**src/rtl/jtag_scan_controller_if.sv**
```systemverilog
// Request/response channel of the JTAG scan controller: one scan per startValid/startReady
// handshake, answered by a done (scan finished) or error (request rejected) pulse.
interface jtag_scan_controller_if #(
  parameter int MAX_VECTOR_WIDTH = 32,
  parameter int MAX_INSTR_WIDTH  = 5
);
  logic                        startValid;
  logic                        startReady;
  logic [MAX_VECTOR_WIDTH-1:0] testVector;
  logic [5:0]                  vectorWidth;
  logic [2:0]                  instrWidth;
  logic [MAX_INSTR_WIDTH-1:0]  instrOpcode;
  logic [MAX_VECTOR_WIDTH-1:0] capturedData;
  logic                        done;
  logic                        error;

  modport master (output startValid, testVector, vectorWidth, instrWidth, instrOpcode,
                  input  startReady, capturedData, done, error);
  modport slave  (input  startValid, testVector, vectorWidth, instrWidth, instrOpcode,
                  output startReady, capturedData, done, error);
endinterface

```
**src/rtl/jtag_scan_controller.sv**
```systemverilog
// JTAG master scan engine: TCK = clk/2, IR scan then DR scan, TDO captured during DR shift.
// Optional JTAG_RESET_ON_START_EN: prefix each legal scan with 5x TMS=1 plus 1x TMS=0.
module jtag_scan_controller #(
  parameter int MAX_VECTOR_WIDTH = 32,
  parameter int MAX_INSTR_WIDTH  = 5
) (
  input  logic                  clk,
  input  logic                  reset,
  jtag_scan_controller_if.slave bus,
  output logic                  tck,
  output logic                  tms,
  output logic                  tdi,
  input  logic                  tdo,
  output logic [3:0]            tapState
);
  localparam int VIDX_W = $clog2(MAX_VECTOR_WIDTH);
  localparam int IIDX_W = $clog2(MAX_INSTR_WIDTH);

  typedef enum logic [3:0] {
    TAP_RESET    = 4'd0,  TAP_IDLE     = 4'd1,  TAP_SEL_DR    = 4'd2,  TAP_SEL_IR    = 4'd3,
    TAP_CAP_IR   = 4'd4,  TAP_SHIFT_IR = 4'd5,  TAP_EXIT1_IR  = 4'd6,  TAP_PAUSE_IR  = 4'd7,
    TAP_EXIT2_IR = 4'd8,  TAP_UPD_IR   = 4'd9,  TAP_CAP_DR    = 4'd10, TAP_SHIFT_DR  = 4'd11,
    TAP_EXIT1_DR = 4'd12, TAP_PAUSE_DR = 4'd13, TAP_EXIT2_DR  = 4'd14, TAP_UPD_DR    = 4'd15
  } tap_state_t;

  typedef enum logic [3:0] {
    S_WAKE, S_BOOT, S_IDLE, S_REJECT, S_RST_PRE, S_IR_PRE,
    S_IR_SHIFT, S_IR_POST, S_DR_PRE, S_DR_SHIFT, S_DR_POST, S_FINISH
  } ctrl_state_t;

`ifdef JTAG_RESET_ON_START_EN
  localparam ctrl_state_t FIRST_STATE = S_RST_PRE;
  localparam logic [5:0]  FIRST_CNT   = 6'd5;
`else
  localparam ctrl_state_t FIRST_STATE = S_IR_PRE;
  localparam logic [5:0]  FIRST_CNT   = 6'd3;
`endif

  function automatic tap_state_t tap_step(tap_state_t s, logic m);
    case (s)
      TAP_RESET:    return m ? TAP_RESET    : TAP_IDLE;
      TAP_IDLE:     return m ? TAP_SEL_DR   : TAP_IDLE;
      TAP_SEL_DR:   return m ? TAP_SEL_IR   : TAP_CAP_DR;
      TAP_SEL_IR:   return m ? TAP_RESET    : TAP_CAP_IR;
      TAP_CAP_IR:   return m ? TAP_EXIT1_IR : TAP_SHIFT_IR;
      TAP_SHIFT_IR: return m ? TAP_EXIT1_IR : TAP_SHIFT_IR;
      TAP_EXIT1_IR: return m ? TAP_UPD_IR   : TAP_PAUSE_IR;
      TAP_PAUSE_IR: return m ? TAP_EXIT2_IR : TAP_PAUSE_IR;
      TAP_EXIT2_IR: return m ? TAP_UPD_IR   : TAP_SHIFT_IR;
      TAP_UPD_IR:   return m ? TAP_SEL_DR   : TAP_IDLE;
      TAP_CAP_DR:   return m ? TAP_EXIT1_DR : TAP_SHIFT_DR;
      TAP_SHIFT_DR: return m ? TAP_EXIT1_DR : TAP_SHIFT_DR;
      TAP_EXIT1_DR: return m ? TAP_UPD_DR   : TAP_PAUSE_DR;
      TAP_PAUSE_DR: return m ? TAP_EXIT2_DR : TAP_PAUSE_DR;
      TAP_EXIT2_DR: return m ? TAP_UPD_DR   : TAP_SHIFT_DR;
      default:      return m ? TAP_SEL_DR   : TAP_IDLE;
    endcase
  endfunction

  // TMS for the TCK slot identified by controller state and down-counter value.
  function automatic logic slot_tms(ctrl_state_t st, logic [5:0] c);
    case (st)
      S_RST_PRE:              return c != 6'd0;
      S_IR_PRE:               return c >= 6'd2;
      S_IR_SHIFT, S_DR_SHIFT: return c == 6'd0;
      S_IR_POST:              return c == 6'd1;
      S_DR_PRE:               return c == 6'd2;
      S_DR_POST:              return 1'b1;
      default:                return 1'b0;
    endcase
  endfunction

  ctrl_state_t                 state_reg, state_next;
  tap_state_t                  tap_reg, tap_next;
  logic [5:0]                  cnt_reg, cnt_next;
  logic                        tck_reg, tck_next, tms_reg, tms_next, tdi_reg, tdi_next;
  logic                        ready_reg, ready_next, done_reg, done_next, error_reg, error_next;
  logic [MAX_VECTOR_WIDTH-1:0] cap_reg, cap_next, vec_reg, vec_next;
  logic [MAX_INSTR_WIDTH-1:0]  op_reg, op_next;
  logic [5:0]                  vw_reg, vw_next;
  logic [2:0]                  iw_reg, iw_next;
  logic [VIDX_W-1:0]           dr_idx, dr_idx_n;
  logic [IIDX_W-1:0]           ir_idx_n;
  logic                        req_legal;

  always_comb begin
    req_legal = (bus.vectorWidth == 6'd8 || bus.vectorWidth == 6'd16 ||
                 bus.vectorWidth == 6'd24 || bus.vectorWidth == 6'd32) &&
                (32'(bus.vectorWidth) <= MAX_VECTOR_WIDTH) &&
                (bus.instrWidth >= 3'd3) && (bus.instrWidth <= 3'd5) &&
                (32'(bus.instrWidth) <= MAX_INSTR_WIDTH);
  end

  always_comb begin
    state_next = state_reg;
    tap_next   = tap_reg;
    cnt_next   = cnt_reg;
    tck_next   = tck_reg;
    tms_next   = tms_reg;
    tdi_next   = tdi_reg;
    ready_next = ready_reg;
    done_next  = 1'b0;
    error_next = 1'b0;
    cap_next   = cap_reg;
    vec_next   = vec_reg;
    op_next    = op_reg;
    vw_next    = vw_reg;
    iw_next    = iw_reg;
    dr_idx     = VIDX_W'(vw_reg - 6'd1 - cnt_reg);
    dr_idx_n   = '0;
    ir_idx_n   = '0;
    case (state_reg)
      S_WAKE: begin
        state_next = S_BOOT;
        tms_next   = 1'b0;
      end
      S_IDLE: begin
        ready_next = 1'b1;
        if (bus.startValid && ready_reg) begin
          ready_next = 1'b0;
          cap_next   = '0;
          vec_next   = bus.testVector;
          op_next    = bus.instrOpcode;
          vw_next    = bus.vectorWidth;
          iw_next    = bus.instrWidth;
          if (req_legal) begin
            state_next = FIRST_STATE;
            cnt_next   = FIRST_CNT;
            tms_next   = slot_tms(FIRST_STATE, FIRST_CNT);
          end else begin
            state_next = S_REJECT;
          end
        end
      end
      S_REJECT: begin
        error_next = 1'b1;
        state_next = S_IDLE;
      end
      default: begin
        if (!tck_reg) begin
          tck_next = 1'b1;
          tap_next = tap_step(tap_reg, tms_reg);
        end else begin
          // End of the high phase: sample TDO, then set up TMS/TDI of the next slot.
          tck_next = 1'b0;
          if (state_reg == S_DR_SHIFT) cap_next[dr_idx] = tdo;
          if (cnt_reg != 6'd0) begin
            cnt_next = cnt_reg - 6'd1;
          end else begin
            case (state_reg)
              S_RST_PRE:  begin state_next = S_IR_PRE;   cnt_next = 6'd3; end
              S_IR_PRE:   begin state_next = S_IR_SHIFT; cnt_next = {3'b000, iw_reg} - 6'd1; end
              S_IR_SHIFT: begin state_next = S_IR_POST;  cnt_next = 6'd1; end
              S_IR_POST:  begin state_next = S_DR_PRE;   cnt_next = 6'd2; end
              S_DR_PRE:   begin state_next = S_DR_SHIFT; cnt_next = vw_reg - 6'd1; end
              S_DR_SHIFT: begin state_next = S_DR_POST;  cnt_next = 6'd0; end
              S_DR_POST:  begin state_next = S_FINISH;   cnt_next = 6'd0; end
              S_FINISH: begin
                state_next = S_IDLE;
                done_next  = 1'b1;
                ready_next = 1'b1;
              end
              default: begin
                state_next = S_IDLE;
                ready_next = 1'b1;
              end
            endcase
          end
          ir_idx_n = IIDX_W'({3'b000, iw_reg} - 6'd1 - cnt_next);
          dr_idx_n = VIDX_W'(vw_reg - 6'd1 - cnt_next);
          tms_next = slot_tms(state_next, cnt_next);
          tdi_next = 1'b0;
          if (state_next == S_IR_SHIFT)      tdi_next = op_reg[ir_idx_n];
          else if (state_next == S_DR_SHIFT) tdi_next = vec_reg[dr_idx_n];
        end
      end
    endcase
  end

  always_ff @(posedge clk or negedge reset) begin
    if (!reset) begin
      state_reg <= S_WAKE;
      tap_reg   <= TAP_RESET;
      cnt_reg   <= '0;
      tck_reg   <= 1'b0;
      tms_reg   <= 1'b1;
      tdi_reg   <= 1'b0;
      ready_reg <= 1'b0;
      done_reg  <= 1'b0;
      error_reg <= 1'b0;
      cap_reg   <= '0;
      vec_reg   <= '0;
      op_reg    <= '0;
      vw_reg    <= '0;
      iw_reg    <= '0;
    end else begin
      state_reg <= state_next;
      tap_reg   <= tap_next;
      cnt_reg   <= cnt_next;
      tck_reg   <= tck_next;
      tms_reg   <= tms_next;
      tdi_reg   <= tdi_next;
      ready_reg <= ready_next;
      done_reg  <= done_next;
      error_reg <= error_next;
      cap_reg   <= cap_next;
      vec_reg   <= vec_next;
      op_reg    <= op_next;
      vw_reg    <= vw_next;
      iw_reg    <= iw_next;
    end
  end

  assign tck              = tck_reg;
  assign tms              = tms_reg;
  assign tdi              = tdi_reg;
  assign tapState         = tap_reg;
  assign bus.startReady   = ready_reg;
  assign bus.capturedData = cap_reg;
  assign bus.done         = done_reg;
  assign bus.error        = error_reg;
endmodule

```
**src/flat_wrapper.sv**
```systemverilog
// flat-port wrapper written by rule: the top's interface ports become plain ports
module jtag_scan_controller_flat 
#(
  parameter int MAX_VECTOR_WIDTH = 32,
  parameter int MAX_INSTR_WIDTH  = 5
)
  (clk, reset, tck, tms, tdi, tdo, tapState, bus_startValid, bus_testVector, bus_vectorWidth, bus_instrWidth, bus_instrOpcode, bus_startReady, bus_capturedData, bus_done, bus_error);
  jtag_scan_controller_if #(.MAX_VECTOR_WIDTH(MAX_VECTOR_WIDTH), .MAX_INSTR_WIDTH(MAX_INSTR_WIDTH)) bus_i ();
  input  logic clk;
  input  logic reset;
  output logic tck;
  output logic tms;
  output logic tdi;
  input  logic tdo;
  output logic [3:0] tapState;
  input wire logic [$bits(bus_i.startValid)-1:0] bus_startValid;
  input wire logic [$bits(bus_i.testVector)-1:0] bus_testVector;
  input wire logic [$bits(bus_i.vectorWidth)-1:0] bus_vectorWidth;
  input wire logic [$bits(bus_i.instrWidth)-1:0] bus_instrWidth;
  input wire logic [$bits(bus_i.instrOpcode)-1:0] bus_instrOpcode;
  output wire logic [$bits(bus_i.startReady)-1:0] bus_startReady;
  output wire logic [$bits(bus_i.capturedData)-1:0] bus_capturedData;
  output wire logic [$bits(bus_i.done)-1:0] bus_done;
  output wire logic [$bits(bus_i.error)-1:0] bus_error;
  assign bus_i.startValid = bus_startValid;
  assign bus_i.testVector = bus_testVector;
  assign bus_i.vectorWidth = bus_vectorWidth;
  assign bus_i.instrWidth = bus_instrWidth;
  assign bus_i.instrOpcode = bus_instrOpcode;
  assign bus_startReady = bus_i.startReady;
  assign bus_capturedData = bus_i.capturedData;
  assign bus_done = bus_i.done;
  assign bus_error = bus_i.error;
  jtag_scan_controller #(.MAX_VECTOR_WIDTH(MAX_VECTOR_WIDTH), .MAX_INSTR_WIDTH(MAX_INSTR_WIDTH)) u_core (.clk(clk), .reset(reset), .bus(bus_i), .tck(tck), .tms(tms), .tdi(tdi), .tdo(tdo), .tapState(tapState));
endmodule
```
**config.mk**
```make
export PLATFORM = ihp-sg13g2
export DESIGN_NAME = jtag_scan_controller_flat
export DESIGN_NICKNAME = d
export VERILOG_FILES = /design/src/rtl/jtag_scan_controller_if.sv /design/src/rtl/jtag_scan_controller.sv /design/src/flat_wrapper.sv
export SDC_FILE = /design/constraint.sdc
export NUM_CORES = 1
export LEC_CHECK = 0
export ABC_AREA = 0
export BUFFER_PORTS_ARGS = -buffer_cell sg13g2_buf_2
export CAP_MARGIN = 10
export CORE_MARGIN = 20
export CORE_UTILIZATION = 52
export CTS_CLUSTER_SIZE = 5
export DETAILED_ROUTE_END_ITERATION = 16
export HOLD_SLACK_MARGIN = 0.06
export PLACE_DENSITY = 0.75
export RECOVER_POWER = 50
export SETUP_SLACK_MARGIN = 0.15
export SLEW_MARGIN = 10
export SYNTH_ARGS = -nofsm -noshare
export SYNTH_HDL_FRONTEND = slang
export SYNTH_SLANG_ARGS = --single-unit
```
**constraint.sdc**
```tcl
create_clock -name clk -period 4.9 [get_ports clk]
set_input_delay 0.735 -clock clk [delete_from_list [all_inputs] [get_ports clk]]
set_output_delay 0.735 -clock clk [all_outputs]
set_load 0.02 [all_outputs]
```
**Yosys cells after proc, flatten, opt, wreduce, memory -nomap -nowiden**

Index checks and enable logic that the tools add are counted.

- $add $sub $neg: 6
- Magnitude comparators: 9
- Equality and inequality tests: 39
- Muxes and demuxes: 58
- Bitwise gates (word level): 4
- Reduce and logical (&&, ||, !) cells: 33

Operator list:

| cell | number |
|---|---|
| two-way mux 32 bit | 3 |
| one-hot mux 32 bit (2 select lines) | 1 |
| == test 4 bit (second input constant) | 13 |
| == test 4 x 3 -> 1 bit (second input constant) | 12 |
| one-hot mux 4 bit (11 select lines) | 1 |
| two-way mux 4 bit | 9 |
| two-way mux 6 bit | 6 |
| one-hot mux 6 bit (6 select lines) | 1 |
| bitwise mux 32 bit | 1 |
| one-hot mux 4 bit (7 select lines) | 1 |
| two-way mux 1 bit | 19 |
| == test 4 x 2 -> 1 bit (second input constant) | 4 |
| AND reduction 4 bit | 4 |
| == test 6 x 5 -> 1 bit (second input constant) | 2 |
| < comparator 5 x 6 -> 1 bit (second input constant) | 2 |
| two-way mux 3 bit | 4 |
| one-hot mux 4 bit (3 select lines) | 1 |
| one-hot mux 6 bit (2 select lines) | 1 |
| nonzero test 6 bit | 2 |
| subtractor 6 x 1 -> 6 bit (second input constant) | 2 |
| OR reduction 2 bit | 5 |
| subtractor 5 bit | 2 |
| zero test 4 bit | 2 |
| two-way mux 2 bit | 4 |
| other kinds (30) | 47 |

- Register bits after elaboration: 98
- Word-level logic and storage cells: 163

**Logic depth before layout (Yosys ltp)**

Gate-level depths: netlist of run 1.

- Word-level depth: 11
- Mapped depth: 13
- Mapped depth without buffers: 10

**Worst setup path after synthesis of run 1**

Ideal clock, no wire load.

- Path type: register to register
- Start: register u_core.cnt_reg[2]
- End: register u_core.tdi_reg (netlist: u_core.tdi)
- Setup time: 0.119 ns
- Arrival: 1.637 ns
- Required time: 4.781 ns
- Setup slack: 3.144 ns
- Cell stages (with the launch flop): 13
- Buffers on the path: 2
- Clock period less this slack: 1.756 ns
- Path through: dfrbpq_1 > buf_8 > nor4_2 > nand2_2 > a21oi_2 > a21o_2 > buf_8 > nand3_1 > a221oi_1 > nor4_2 > xnor2_1 > mux4_1 > a21o_1

- Longest elaborated chain between the ends: 9
- Elaborated cells on any way between the ends: 19

Ends and longest elaborated chain:

| element | line | RTL |
|---|---|---|
| from (decl) | jtag_scan_controller.sv:75 | `logic [5:0] cnt_reg, cnt_next;` |
| from (signal assigned) | jtag_scan_controller.sv:199 | `cnt_reg <= cnt_next;` |
| subtractor 6 x 1 -> 6 bit (tied with other cells) | jtag_scan_controller.sv:148 | `cnt_next = cnt_reg - 6'd1;` |
| two-way mux 6 bit | jtag_scan_controller.sv:147 | `if (cnt_reg != 6'd0) begin` |
| two-way mux 6 bit | jtag_scan_controller.sv:140 | `if (!tck_reg) begin` |
| two-way mux 6 bit | jtag_scan_controller.sv:112 | `case (state_reg)` |
| subtractor 5 bit | jtag_scan_controller.sv:170 | `dr_idx_n = VIDX_W'(vw_reg - 6'd1 - cnt_next);` |
| binary-select mux 1 bit (select 5 bit) | jtag_scan_controller.sv:174 | `else if (state_next == S_DR_SHIFT) tdi_next = vec_reg[dr_idx_n];` |
| two-way mux 1 bit (not written as such) | jtag_scan_controller.sv:174 |  |
| two-way mux 1 bit | jtag_scan_controller.sv:174 |  |
| two-way mux 1 bit * | jtag_scan_controller.sv:173 | `if (state_next == S_IR_SHIFT) tdi_next = op_reg[ir_idx_n];` |
| to (signal assigned) | jtag_scan_controller.sv:202 | `tdi_reg <= tdi_next;` |
| to (decl) | jtag_scan_controller.sv:76 | `logic tck_reg, tck_next, tms_reg, tms_next, tdi_reg, tdi_next;` |

Every way passes the cells marked *; elsewhere a longest branch is shown, timed or not. The select of a mux whose other input is x is not followed.
A chain may end at the register's enable or synchronous reset.

**Worst setup path after layout of run 1**

- Start: register u_core.state_reg[1]
- End: register u_core.tdi_reg (netlist: u_core.tdi)

- Longest elaborated chain between the ends: 11
- Elaborated cells on any way between the ends: 32

Ends and longest elaborated chain:

| element | line | RTL |
|---|---|---|
| from (decl) | jtag_scan_controller.sv:73 | `ctrl_state_t state_reg, state_next;` |
| from (signal assigned) | jtag_scan_controller.sv:197 | `state_reg <= state_next;` |
| == test 4 bit | jtag_scan_controller.sv:150 | `case (state_reg)` |
| OR reduction 2 bit (no line) | -- |  |
| one-hot mux 6 bit (6 select lines) | jtag_scan_controller.sv:150 |  |
| two-way mux 6 bit | jtag_scan_controller.sv:147 |  |
| two-way mux 6 bit | jtag_scan_controller.sv:140 |  |
| two-way mux 6 bit | jtag_scan_controller.sv:112 |  |
| subtractor 5 bit | jtag_scan_controller.sv:170 |  |
| binary-select mux 1 bit (select 5 bit) | jtag_scan_controller.sv:174 |  |
| two-way mux 1 bit (not written as such) | jtag_scan_controller.sv:174 |  |
| two-way mux 1 bit | jtag_scan_controller.sv:174 |  |
| two-way mux 1 bit | jtag_scan_controller.sv:173 |  |

Several ways; a longest one is shown, not always the timed one. The select of a mux whose other input is x is not followed.

==> impl_metrics.yaml, run 1 <==
final_layout:
  fraction_of_layout_cells_with_a_size_suffix_above_1: 0.109
  area.growth.synth_to_final_pct: 13.4
  finalNetCount: 811
  postLayoutCellArea_um2: 12200
  insertedDiodeCount: 0
  fill_cells: 1042
timing:
  worst_pin_slew_ns: 0.594
  max_slew_margin: 0.763
  finalWorstPathRequiredPeriod_ns: 2.33
  drv_fanout: 1
  final_critical_path_setup_slack_ns: 2.57
  setup_repair_after_global_routing_missed_its_margin: "no"
  final_hold_slack_ns: 0.293
  crit_share_post_route: 0.475
  final-max-slew-violation-count: 0
  timing.setup.tns_ns: 0
  timing.final.hold_violations: 0
  fmaxAchievable_ghz: 0.430
  fin_worst_skew_ns: 0.0131
  report.final.setup_viol: 0
critical_path:
  criticalPathCategory: "register to register"
  slowest_stage: "xnor2_1"
  path_depth: 11
  path_depth_of_the_worst_reg2reg_path: 11
  worst-endpoint-arrival_ns: 2.50
  crit_path_max_incr_delay_ns: 0.41
  startpoint_type: "register"
  worst-path-max-fanout: 8
  worstPathBufferInverterCount: 2
  crit_chain: "buf_1, buf_1, o21ai_1, nand3_1, nand3_1, xnor2_1, xnor2_1, mux4_1, mux2_1, mux4_1, a21o_1"
  required_ns: 5.08
  gate_family_responsible_for_the_most_delay_along_the_worst_path: "XOR/XNOR gates"
  endpoint_kind: "register"
clock_network:
  cts-htree-levels: 4
  tritoncts.num_buffers: 17
  cts.sinks: 98
  holdBufCountCts: 0
  clk_pin_slew_worst_paths_ns: 0.03
  clock_latency_ns: 0.30
  tritoncts_clock_tree: "done"
  cts.path.max_buffers: 2
  root_buffer_cell: "buf_8"
  cts_setup_buffers: 0
  cts-resized-gates: 0
worst_hold_path:
  min-delay-path-class: "register to register"
  holdPathStages: 2
yosys:
  post_synth_xor_area_fraction: 0.0405
  postSynthCellCount: 653
  syn_area_um2: 10700
  synth_seq_area_share: 0.447
  mappedNetlistNets: 703
  synth_ff_type: "dfrbpq_1"
  yosysWarnings: 1
  synth_comb_area_leader: "compound AO/OA/AOI/OAI gates"
  synthMuxAreaShare: 0.122
  yosys.cell_types.count: 38
  yosys_register_bits: 98
  post_synthesis_compound_gate_area_fraction: 0.172
  post_synth_and_or_nand_nor_area_fraction: 0.158
  synthesis.area_per_instance_um2: 16.4
global_routing:
  largest_net_degree_at_the_start_of_global_routing: 17
  initial_antenna_violation_count: 0
  globalRouteOverflowTotal: 0
  grt_first_pass_wirelength_um: 34100
  all_layer_gr_usage: 0.0864
  grt_pass1_vias: 5241
routing:
  detail_route.iter0.violations: 332
  routed_wl_metal4_um: 1120
  drtAntennaViolNets: 0
  route.vias.total: 5246
  average_routed_wire_per_standard_cell_um: 28.0
  wl_metal3_um: 10200
  dr.pass1.iters: 5
  vias_per_cell: 6.79
  post_detailed_route_drc_marker_count: 0
  detail_route.wirelength.metal2_um: 10400
  detail_route.wirelength_um: 21700
floorplan:
  fp.dieW_um: 184
  floorplan.core_area_um2: 20100
  row_count: 37
  nWellTaps: 0
  fp.dieArea_um2: 33800
  start_util: 0.535
  pin_count: 92
  dieHeight_um: 184
place:
  port_buffers: 91
  hpwl_um: 17100
  finalWeightedCongestion: 0.550
  pre_cts_ws_ns: 2.62
  dpl-instance-area_um2: 11400
status:
  violations: "fanout limit"
  run_status: "finished with violations"
flow_run:
  drv_cap: 0
## per-layer routing
metal | vias up | share of wire | track usage
Metal3 | 210 | 0.47 | 0.141
Metal5 | - | 0.000046 | 0
Metal2 | 2423 | 0.48 | 0.208
Metal1 | 2611 | - | -
Metal4 | 2 | 0.052 | 0.00537
## cells in the final DEF (no fill, tap or decap), drive strengths merged, types with 11 or more instances in the layout
cell type	netlist	layout
xor2	12	12
a21oi	63	63
buf	57	163
nor2	44	44
nand3	17	17
nand2	55	55
dfrbpq	98	98
and2	11	11
inv	22	36
nor3	18	18
a22oi	12	12
nand2b	15	15
mux2	51	51
o21ai	103	103
xnor2	18	18
## Yosys cell counts, types with 2 or more instances
cell type | instances | area, um^2
o21ai_1 | 103 | 934
dfrbpq_1 | 98 | 4800
a21oi_1 | 62 | 562
nand2_1 | 54 | 392
mux2_1 | 51 | 925
nor2_1 | 41 | 298
buf_1 | 35 | 254
inv_1 | 21 | 114
xnor2_1 | 18 | 261
nand3_1 | 17 | 154
nor3_1 | 16 | 145
nand2b_1 | 14 | 127
a22oi_1 | 12 | 130
xor2_1 | 12 | 174
and2_1 | 11 | 99.8
buf_2 | 11 | 99.8
mux4_1 | 10 | 381
buf_4 | 9 | 131
a21o_1 | 8 | 102
a221oi_1 | 6 | 87.1
nand4_1 | 6 | 65.3
nand3b_1 | 5 | 63.5
nor2b_1 | 4 | 36.3
or2_1 | 4 | 36.3
or3_1 | 4 | 50.8
nor2_2 | 3 | 32.7
nor4_2 | 3 | 65.3
buf_8 | 2 | 47.2
nor2b_2 | 2 | 25.4
nor3_2 | 2 | 32.7
nor4_1 | 2 | 21.8
## worst reg2reg max path, stage delays in order, from the launching register on
cell,delay (ns)
dfrbpq_1,0.21
buf_1,0.15
buf_1,0.15
o21ai_1,0.13
nand3_1,0.07
nand3_1,0.27
xnor2_1,0.16
xnor2_1,0.41
mux4_1,0.23
mux2_1,0.13
mux4_1,0.19
a21o_1,0.11
## logic make-up after synthesis
kind of cell / after synthesis
AOI/OAI and AO/OA: 193
xor gates and xnor gates: 30
buffers and inverters: 79
DFF: 98
muxes: 61
and+or+nand+nor: 192
## stage by stage
step           instances   util
3_5_place_dp         742  0.570
5_1_grt              773  0.607
3_3_place_gp         742  0.570
4_1_cts              773  0.611
6_report             773  0.607
2_1_floorplan        653      -
## final timing paths
path | start | end | slack, ns
worst max-delay path | u_core.state_reg[1]$_DFFE_PN0P_ | u_core.tdi$_DFFE_PN0P_ | 2.57
worst min-delay path | u_core.bus.capturedData[4]$_DFFE_PN0P_ | u_core.bus.capturedData[4]$_DFFE_PN0P_ | 0.29
worst max register to register | u_core.state_reg[1]$_DFFE_PN0P_ | u_core.tdi$_DFFE_PN0P_ | 2.57
worst min register to register | u_core.bus.capturedData[4]$_DFFE_PN0P_ | u_core.bus.capturedData[4]$_DFFE_PN0P_ | 0.29
max in group asynchronous | reset | u_core.state_reg[2]$_DFFE_PN0P_ | 3.12
min in group asynchronous | reset | u_core.vec_reg[15]$_DFFE_PN0P_ | 0.71
## final cells by class
| type | instances | area [um^2] | area share |
|---|---|---|---|
| clock inverter | 14 | 76.2 | 0.00626 |
| sequential | 98 | 4800 | 0.394 |
| multi-input combinational | 476 | 5280 | 0.433 |
| clock buffer | 17 | 749 | 0.0615 |
| timing repair buffer | 146 | 1160 | 0.0949 |
| inverter | 22 | 122 | 0.00998 |
Power of run 1 is left out: the tool's default activity adds up to more than one toggle a clock period on the data nets, which glitch-free logic cannot reach.
==> run 2, diff against run 1 <==
Settings changed: PLACE_DENSITY 0.75 to 0.78.
Clock period 4.9 ns to 2.1 ns, I/O delays scaled along.
==> impl_metrics.yaml, run 2 (synthesis gave the netlist of run 1 again) <==
critical_path:
  crit_path_frequent_cell: "buf_1"
  slowest_stage: "dfrbpq_1"
  worst_r2r_src: "u_core.state_reg[0]$_DFFE_PN0P_"
  path_depth_of_the_worst_reg2reg_path: 12
  reg2reg_to: "u_core.tdi$_DFFE_PN0P_"
  endpoint_kind: "register"
  crit_path_max_incr_delay_ns: 0.26
  worst-endpoint-arrival_ns: 2.19
  crit_chain: "buf_1, nand2b_1, nand3_1, a21oi_2, nor2_2, buf_1, inv_2, a221oi_1, nor4_2, xnor2_1, mux4_1, a21o_1"
  worst_setup_slack_for_register_to_register_paths_ns: 0.09
  criticalPathCategory: "register to register"
  startpoint_type: "register"
  worst-path-max-fanout: 6
  required_ns: 2.28
status:
  run_status: "finished with violations"
  violations: "fanout limit"
final_layout:
  layout_common_cells: "buf_1 (110), o21ai_1 (103), dfrbpq_1 (91)"
  mostFrequentLayoutCell: "buf_1"
  area.growth.synth_to_final_pct: 19.6
  finalNetCount: 866
  fraction_of_layout_cells_with_a_size_suffix_above_1: 0.165
  post-route-util: 0.640
  insertedDiodeCount: 0
timing:
  timing.setup.tns_ns: 0
  fin_worst_skew_ns: 0.00650
  setup_repair_after_global_routing_missed_its_margin: "yes"
  finalWorstPathRequiredPeriod_ns: 2.01
  drv_fanout: 1
  final-max-slew-violation-count: 0
  crit_share_post_route: 0.958
  worst_pin_slew_ns: 0.334
  timing.final.hold_violations: 0
  fmaxAchievable_ghz: 0.497
  max_slew_margin: 0.867
  report.final.setup_viol: 0
  final_hold_slack_ns: 0.181
place:
  hpwl_um: 18000
  finalWeightedCongestion: 0.557
  port_buffers: 91
routing:
  drtAntennaViolNets: 0
  detail_route.iter0.violations: 419
  dr.pass1.iters: 5
  average_routed_wire_per_standard_cell_um: 28.9
  vias_per_cell: 6.82
  detail_route.wirelength_um: 23900
  route.vias.total: 5648
  post_detailed_route_drc_marker_count: 0
floorplan:
  pin_count: 92
  floorplan.core_area_um2: 20100
  dieHeight_um: 184
  start_util: 0.535
  nWellTaps: 0
  fp.dieW_um: 184
  fp.dieArea_um2: 33800
  row_count: 37
worst_hold_path:
  min-delay-path-class: "input pin to register"
  holdPathStages: 3
  holdPathEnd: "u_core.op_reg[4]$_DFFE_PN0P_"
  hold_start: "bus_instrOpcode[4]"
clock_network:
  cts.sinks: 98
  cts-htree-levels: 4
  cts.path.max_buffers: 2
  tritoncts.num_buffers: 17
  clk_pin_slew_worst_paths_ns: 0.03
  tritoncts_clock_tree: "done"
  root_buffer_cell: "buf_8"
  clock_latency_ns: 0.30
global_routing:
  globalRouteOverflowTotal: 0
  largest_net_degree_at_the_start_of_global_routing: 17
  grt_first_pass_wirelength_um: 35800
  grt_pass1_vias: 5318
  initial_antenna_violation_count: 0
  all_layer_gr_usage: 0.0914
flow_run:
  drv_cap: 0
run 2: layout make-up:
cell class	count	area (um^2)
Clock inverter	14	76.2
Inverter	22	123
Timing Repair Buffer	201	1770
Clock buffer	17	749
Sequential cell	98	4810
Multi-Input combinational cell	476	5310
Fill cell	991	7220
run 2: layer usage:
layer / wire length [um] / share of wire / GRT usage / up-vias
Metal1: - / - / - / 2718
Metal2: 11800 / 0.49 / 0.231 / 2610
Metal3: 10400 / 0.44 / 0.143 / 318
Metal4: 1680 / 0.070 / 0.00161 / 2
Metal5: 2 / 0.000084 / 0 / -
run 2: worst max path at each step:
stage | cells after the start | end | start
floorplan | 12 | u_core.tdi$_DFFE_PN0P_ | u_core.cnt_reg[2]$_DFFE_PN0P_
global route | 12 | u_core.tdi$_DFFE_PN0P_ | u_core.state_reg[0]$_DFFE_PN0P_
CTS | 11 | u_core.tms$_DFFE_PN1P_ | u_core.cnt_reg[3]$_DFFE_PN0P_
detailed placement | 11 | u_core.tdi$_DFFE_PN0P_ | u_core.vw_reg[1]$_DFFE_PN0P_
finish | 12 | u_core.tdi$_DFFE_PN0P_ | u_core.state_reg[0]$_DFFE_PN0P_
global placement | 11 | u_core.tdi$_DFFE_PN0P_ | u_core.state_reg[0]$_DFFE_PN0P_
run 2: what timing repair did:
action                                  in CTS  in global routing
endpoints found under the setup margin       1                 63
hold endpoints to repair                     0                  0
hold buffers                                 0                  0
setup buffers                                4                 28
gates resized for setup                      0                 25
pin swaps                                    2                 20
run 2: metrics by stage:
step	instance area [um^2]	worst slack, ns	instances
after floorplan	10700	0.344	653
after global placement	11700	0.201	765
after detailed placement	11700	0.138	765
after CTS	12500	0.150	800
after global routing	12800	0.00944	828
final	12800	0.0884	828
run 2: worst max-delay path, delay by kind of cell, from the launching register on:
| family | cells | cell delay, ns |
|---|---|---|
| flops | 1 | 0.26 |
| buf+inv | 3 | 0.30 |
| xor+xnor | 1 | 0.15 |
| compound gates | 3 | 0.36 |
| mux | 1 | 0.25 |
| simple gates | 4 | 0.56 |
Power of run 2 is left out for the same reason.
==> run 3, diff against run 2 <==
Settings changed: CTS_BUF_LIST from default to sg13g2_buf_4 sg13g2_buf_8.
==> impl_metrics.yaml, run 3 (synthesis gave the netlist of run 1 again) <==
critical_path:
  worstPathBufferInverterCount: 1
  crit_path_max_incr_delay_ns: 0.27
  path_depth_of_the_worst_reg2reg_path: 10
  required_ns: 2.21
  endpoint_kind: "register"
  worst_r2r_src: "u_core.cnt_reg[0]$_DFFE_PN0P_"
  worst-endpoint-arrival_ns: 2.08
  criticalPathCategory: "register to register"
  worst-path-max-fanout: 6
  slowest_stage: "a221oi_1"
  reg2reg_to: "u_core.tdi$_DFFE_PN0P_"
  worst_setup_slack_for_register_to_register_paths_ns: 0.14
  gate_family_responsible_for_the_most_delay_along_the_worst_path: "compound AO/OA/AOI/OAI gates"
  startpoint_type: "register"
  crit_chain: "buf_1, xor2_1, a21oi_1, nor2_2, nand3_1, a221oi_1, nor4_2, xnor2_1, mux4_1, a21o_1"
routing:
  detail_route.iter0.violations: 379
  post_detailed_route_drc_marker_count: 0
  drtAntennaViolNets: 0
  dr.pass1.iters: 5
  average_routed_wire_per_standard_cell_um: 28.0
  vias_per_cell: 6.76
  detail_route.wirelength_um: 22800
  route.vias.total: 5499
global_routing:
  largest_net_degree_at_the_start_of_global_routing: 17
  grt_pass1_vias: 5289
  metal3_usage: 0.144
  all_layer_gr_usage: 0.0895
  globalRouteOverflowTotal: 0
  groute.layer.metal4.usage: 0.00107
  grt_most_used_layer: "Metal2"
  initial_antenna_violation_count: 0
  grt_first_pass_wirelength_um: 35100
  global_route.usage.metal2: 0.221
clock_network:
  tritoncts.num_buffers: 17
  root_buffer_cell: "buf_8"
  tritoncts_clock_tree: "done"
  cts.path.max_buffers: 2
  clock_latency_ns: 0.23
  cts-htree-levels: 4
  clk_pin_slew_worst_paths_ns: 0.04
  holdBufCountCts: 0
  cts.sinks: 98
place:
  hpwl_um: 18000
  port_buffers: 91
  finalWeightedCongestion: 0.557
final_layout:
  finalNetCount: 852
  insertedDiodeCount: 0
  area.growth.synth_to_final_pct: 14.7
  layout_common_cells: "buf_1 (104), o21ai_1 (103), dfrbpq_1 (94)"
  fraction_of_layout_cells_with_a_size_suffix_above_1: 0.150
  mostFrequentLayoutCell: "buf_1"
  post-route-util: 0.614
status:
  violations: "fanout limit"
  run_status: "finished with violations"
floorplan:
  dieHeight_um: 184
  pin_count: 92
  row_count: 37
  fp.dieW_um: 184
  start_util: 0.535
  floorplan.core_area_um2: 20100
  nWellTaps: 0
  fp.dieArea_um2: 33800
worst_hold_path:
  holdPathEnd: "u_core.op_reg[4]$_DFFE_PN0P_"
  min-delay-path-class: "input pin to register"
  hold_start: "bus_instrOpcode[4]"
  holdPathStages: 3
timing:
  worst_pin_slew_ns: 0.370
  setup_repair_after_global_routing_missed_its_margin: "yes"
  report.final.setup_viol: 0
  drv_fanout: 1
  final-max-slew-violation-count: 0
  finalWorstPathRequiredPeriod_ns: 1.96
  timing.final.hold_violations: 0
  fmaxAchievable_ghz: 0.510
  max_slew_margin: 0.852
  crit_share_post_route: 0.934
  fin_worst_skew_ns: 0.0100
  timing.setup.tns_ns: 0
flow_run:
  drv_cap: 0
==> run 3: timing repair <==
item / 4_1_cts / 5_1_grt
resized for setup: 0 / 11
setup buffers: 3 / 15
setup endpoints to repair: 1 / 51
hold endpoints to repair: 0 / 0
pin swaps: 1 / 13
==> run 3: tightest hold or removal path: cells and delay by family <==
kind | cells | cell delay [ns]
buffers and inverters | 1 | 0.06
AOI/OAI and AO/OA | 1 | 0.04
and+or+nand+nor | 1 | 0.03
==> run 3: final cells by class <==
cell class,instances,area (um^2)
sequential,98,4810
inverter,22,122
clock buffer,17,401
clock inverter,14,76.2
fill,1049,7750
timing repair buffer,187,1610
multi-input combinational,476,5300
==> run 3: worst max-delay path by stage <==
stage / from / endpoint / slack [ns] / cells past startpoint
after floorplan: u_core.cnt_reg[2]$_DFFE_PN0P_ / u_core.tdi$_DFFE_PN0P_ / 0.34 / 12
after CTS: u_core.state_reg[0]$_DFFE_PN0P_ / u_core.tdi$_DFFE_PN0P_ / 0.15 / 11
final: u_core.cnt_reg[0]$_DFFE_PN0P_ / u_core.tdi$_DFFE_PN0P_ / 0.14 / 10
after global routing: u_core.state_reg[0]$_DFFE_PN0P_ / u_core.tdi$_DFFE_PN0P_ / 0.05 / 11
after detailed placement: u_core.vw_reg[1]$_DFFE_PN0P_ / u_core.tdi$_DFFE_PN0P_ / 0.14 / 11
after global placement: u_core.state_reg[0]$_DFFE_PN0P_ / u_core.tdi$_DFFE_PN0P_ / 0.20 / 11
==> run 3: through the flow <==
stage | setup slack (ns) | instance area [um^2] | instances | hold slack (ns)
2_1_floorplan | 0.344 | 10700 | 653 | 0.279
3_3_place_gp | 0.201 | 11700 | 765 | 0.285
3_5_place_dp | 0.138 | 11700 | 765 | 0.287
4_1_cts | 0.153 | 12200 | 799 | 0.224
5_1_grt | 0.0463 | 12300 | 814 | 0.228
6_report | 0.138 | 12300 | 814 | 0.240
==> run 3: metal layers <==
metal	up-vias	routed length (um)	share of wire
Metal5	-	22	0.00096
Metal2	2555	11400	0.50
Metal4	3	1220	0.053
Metal3	252	10200	0.45
Metal1	2689	-	-
Power of run 3 is left out for the same reason.
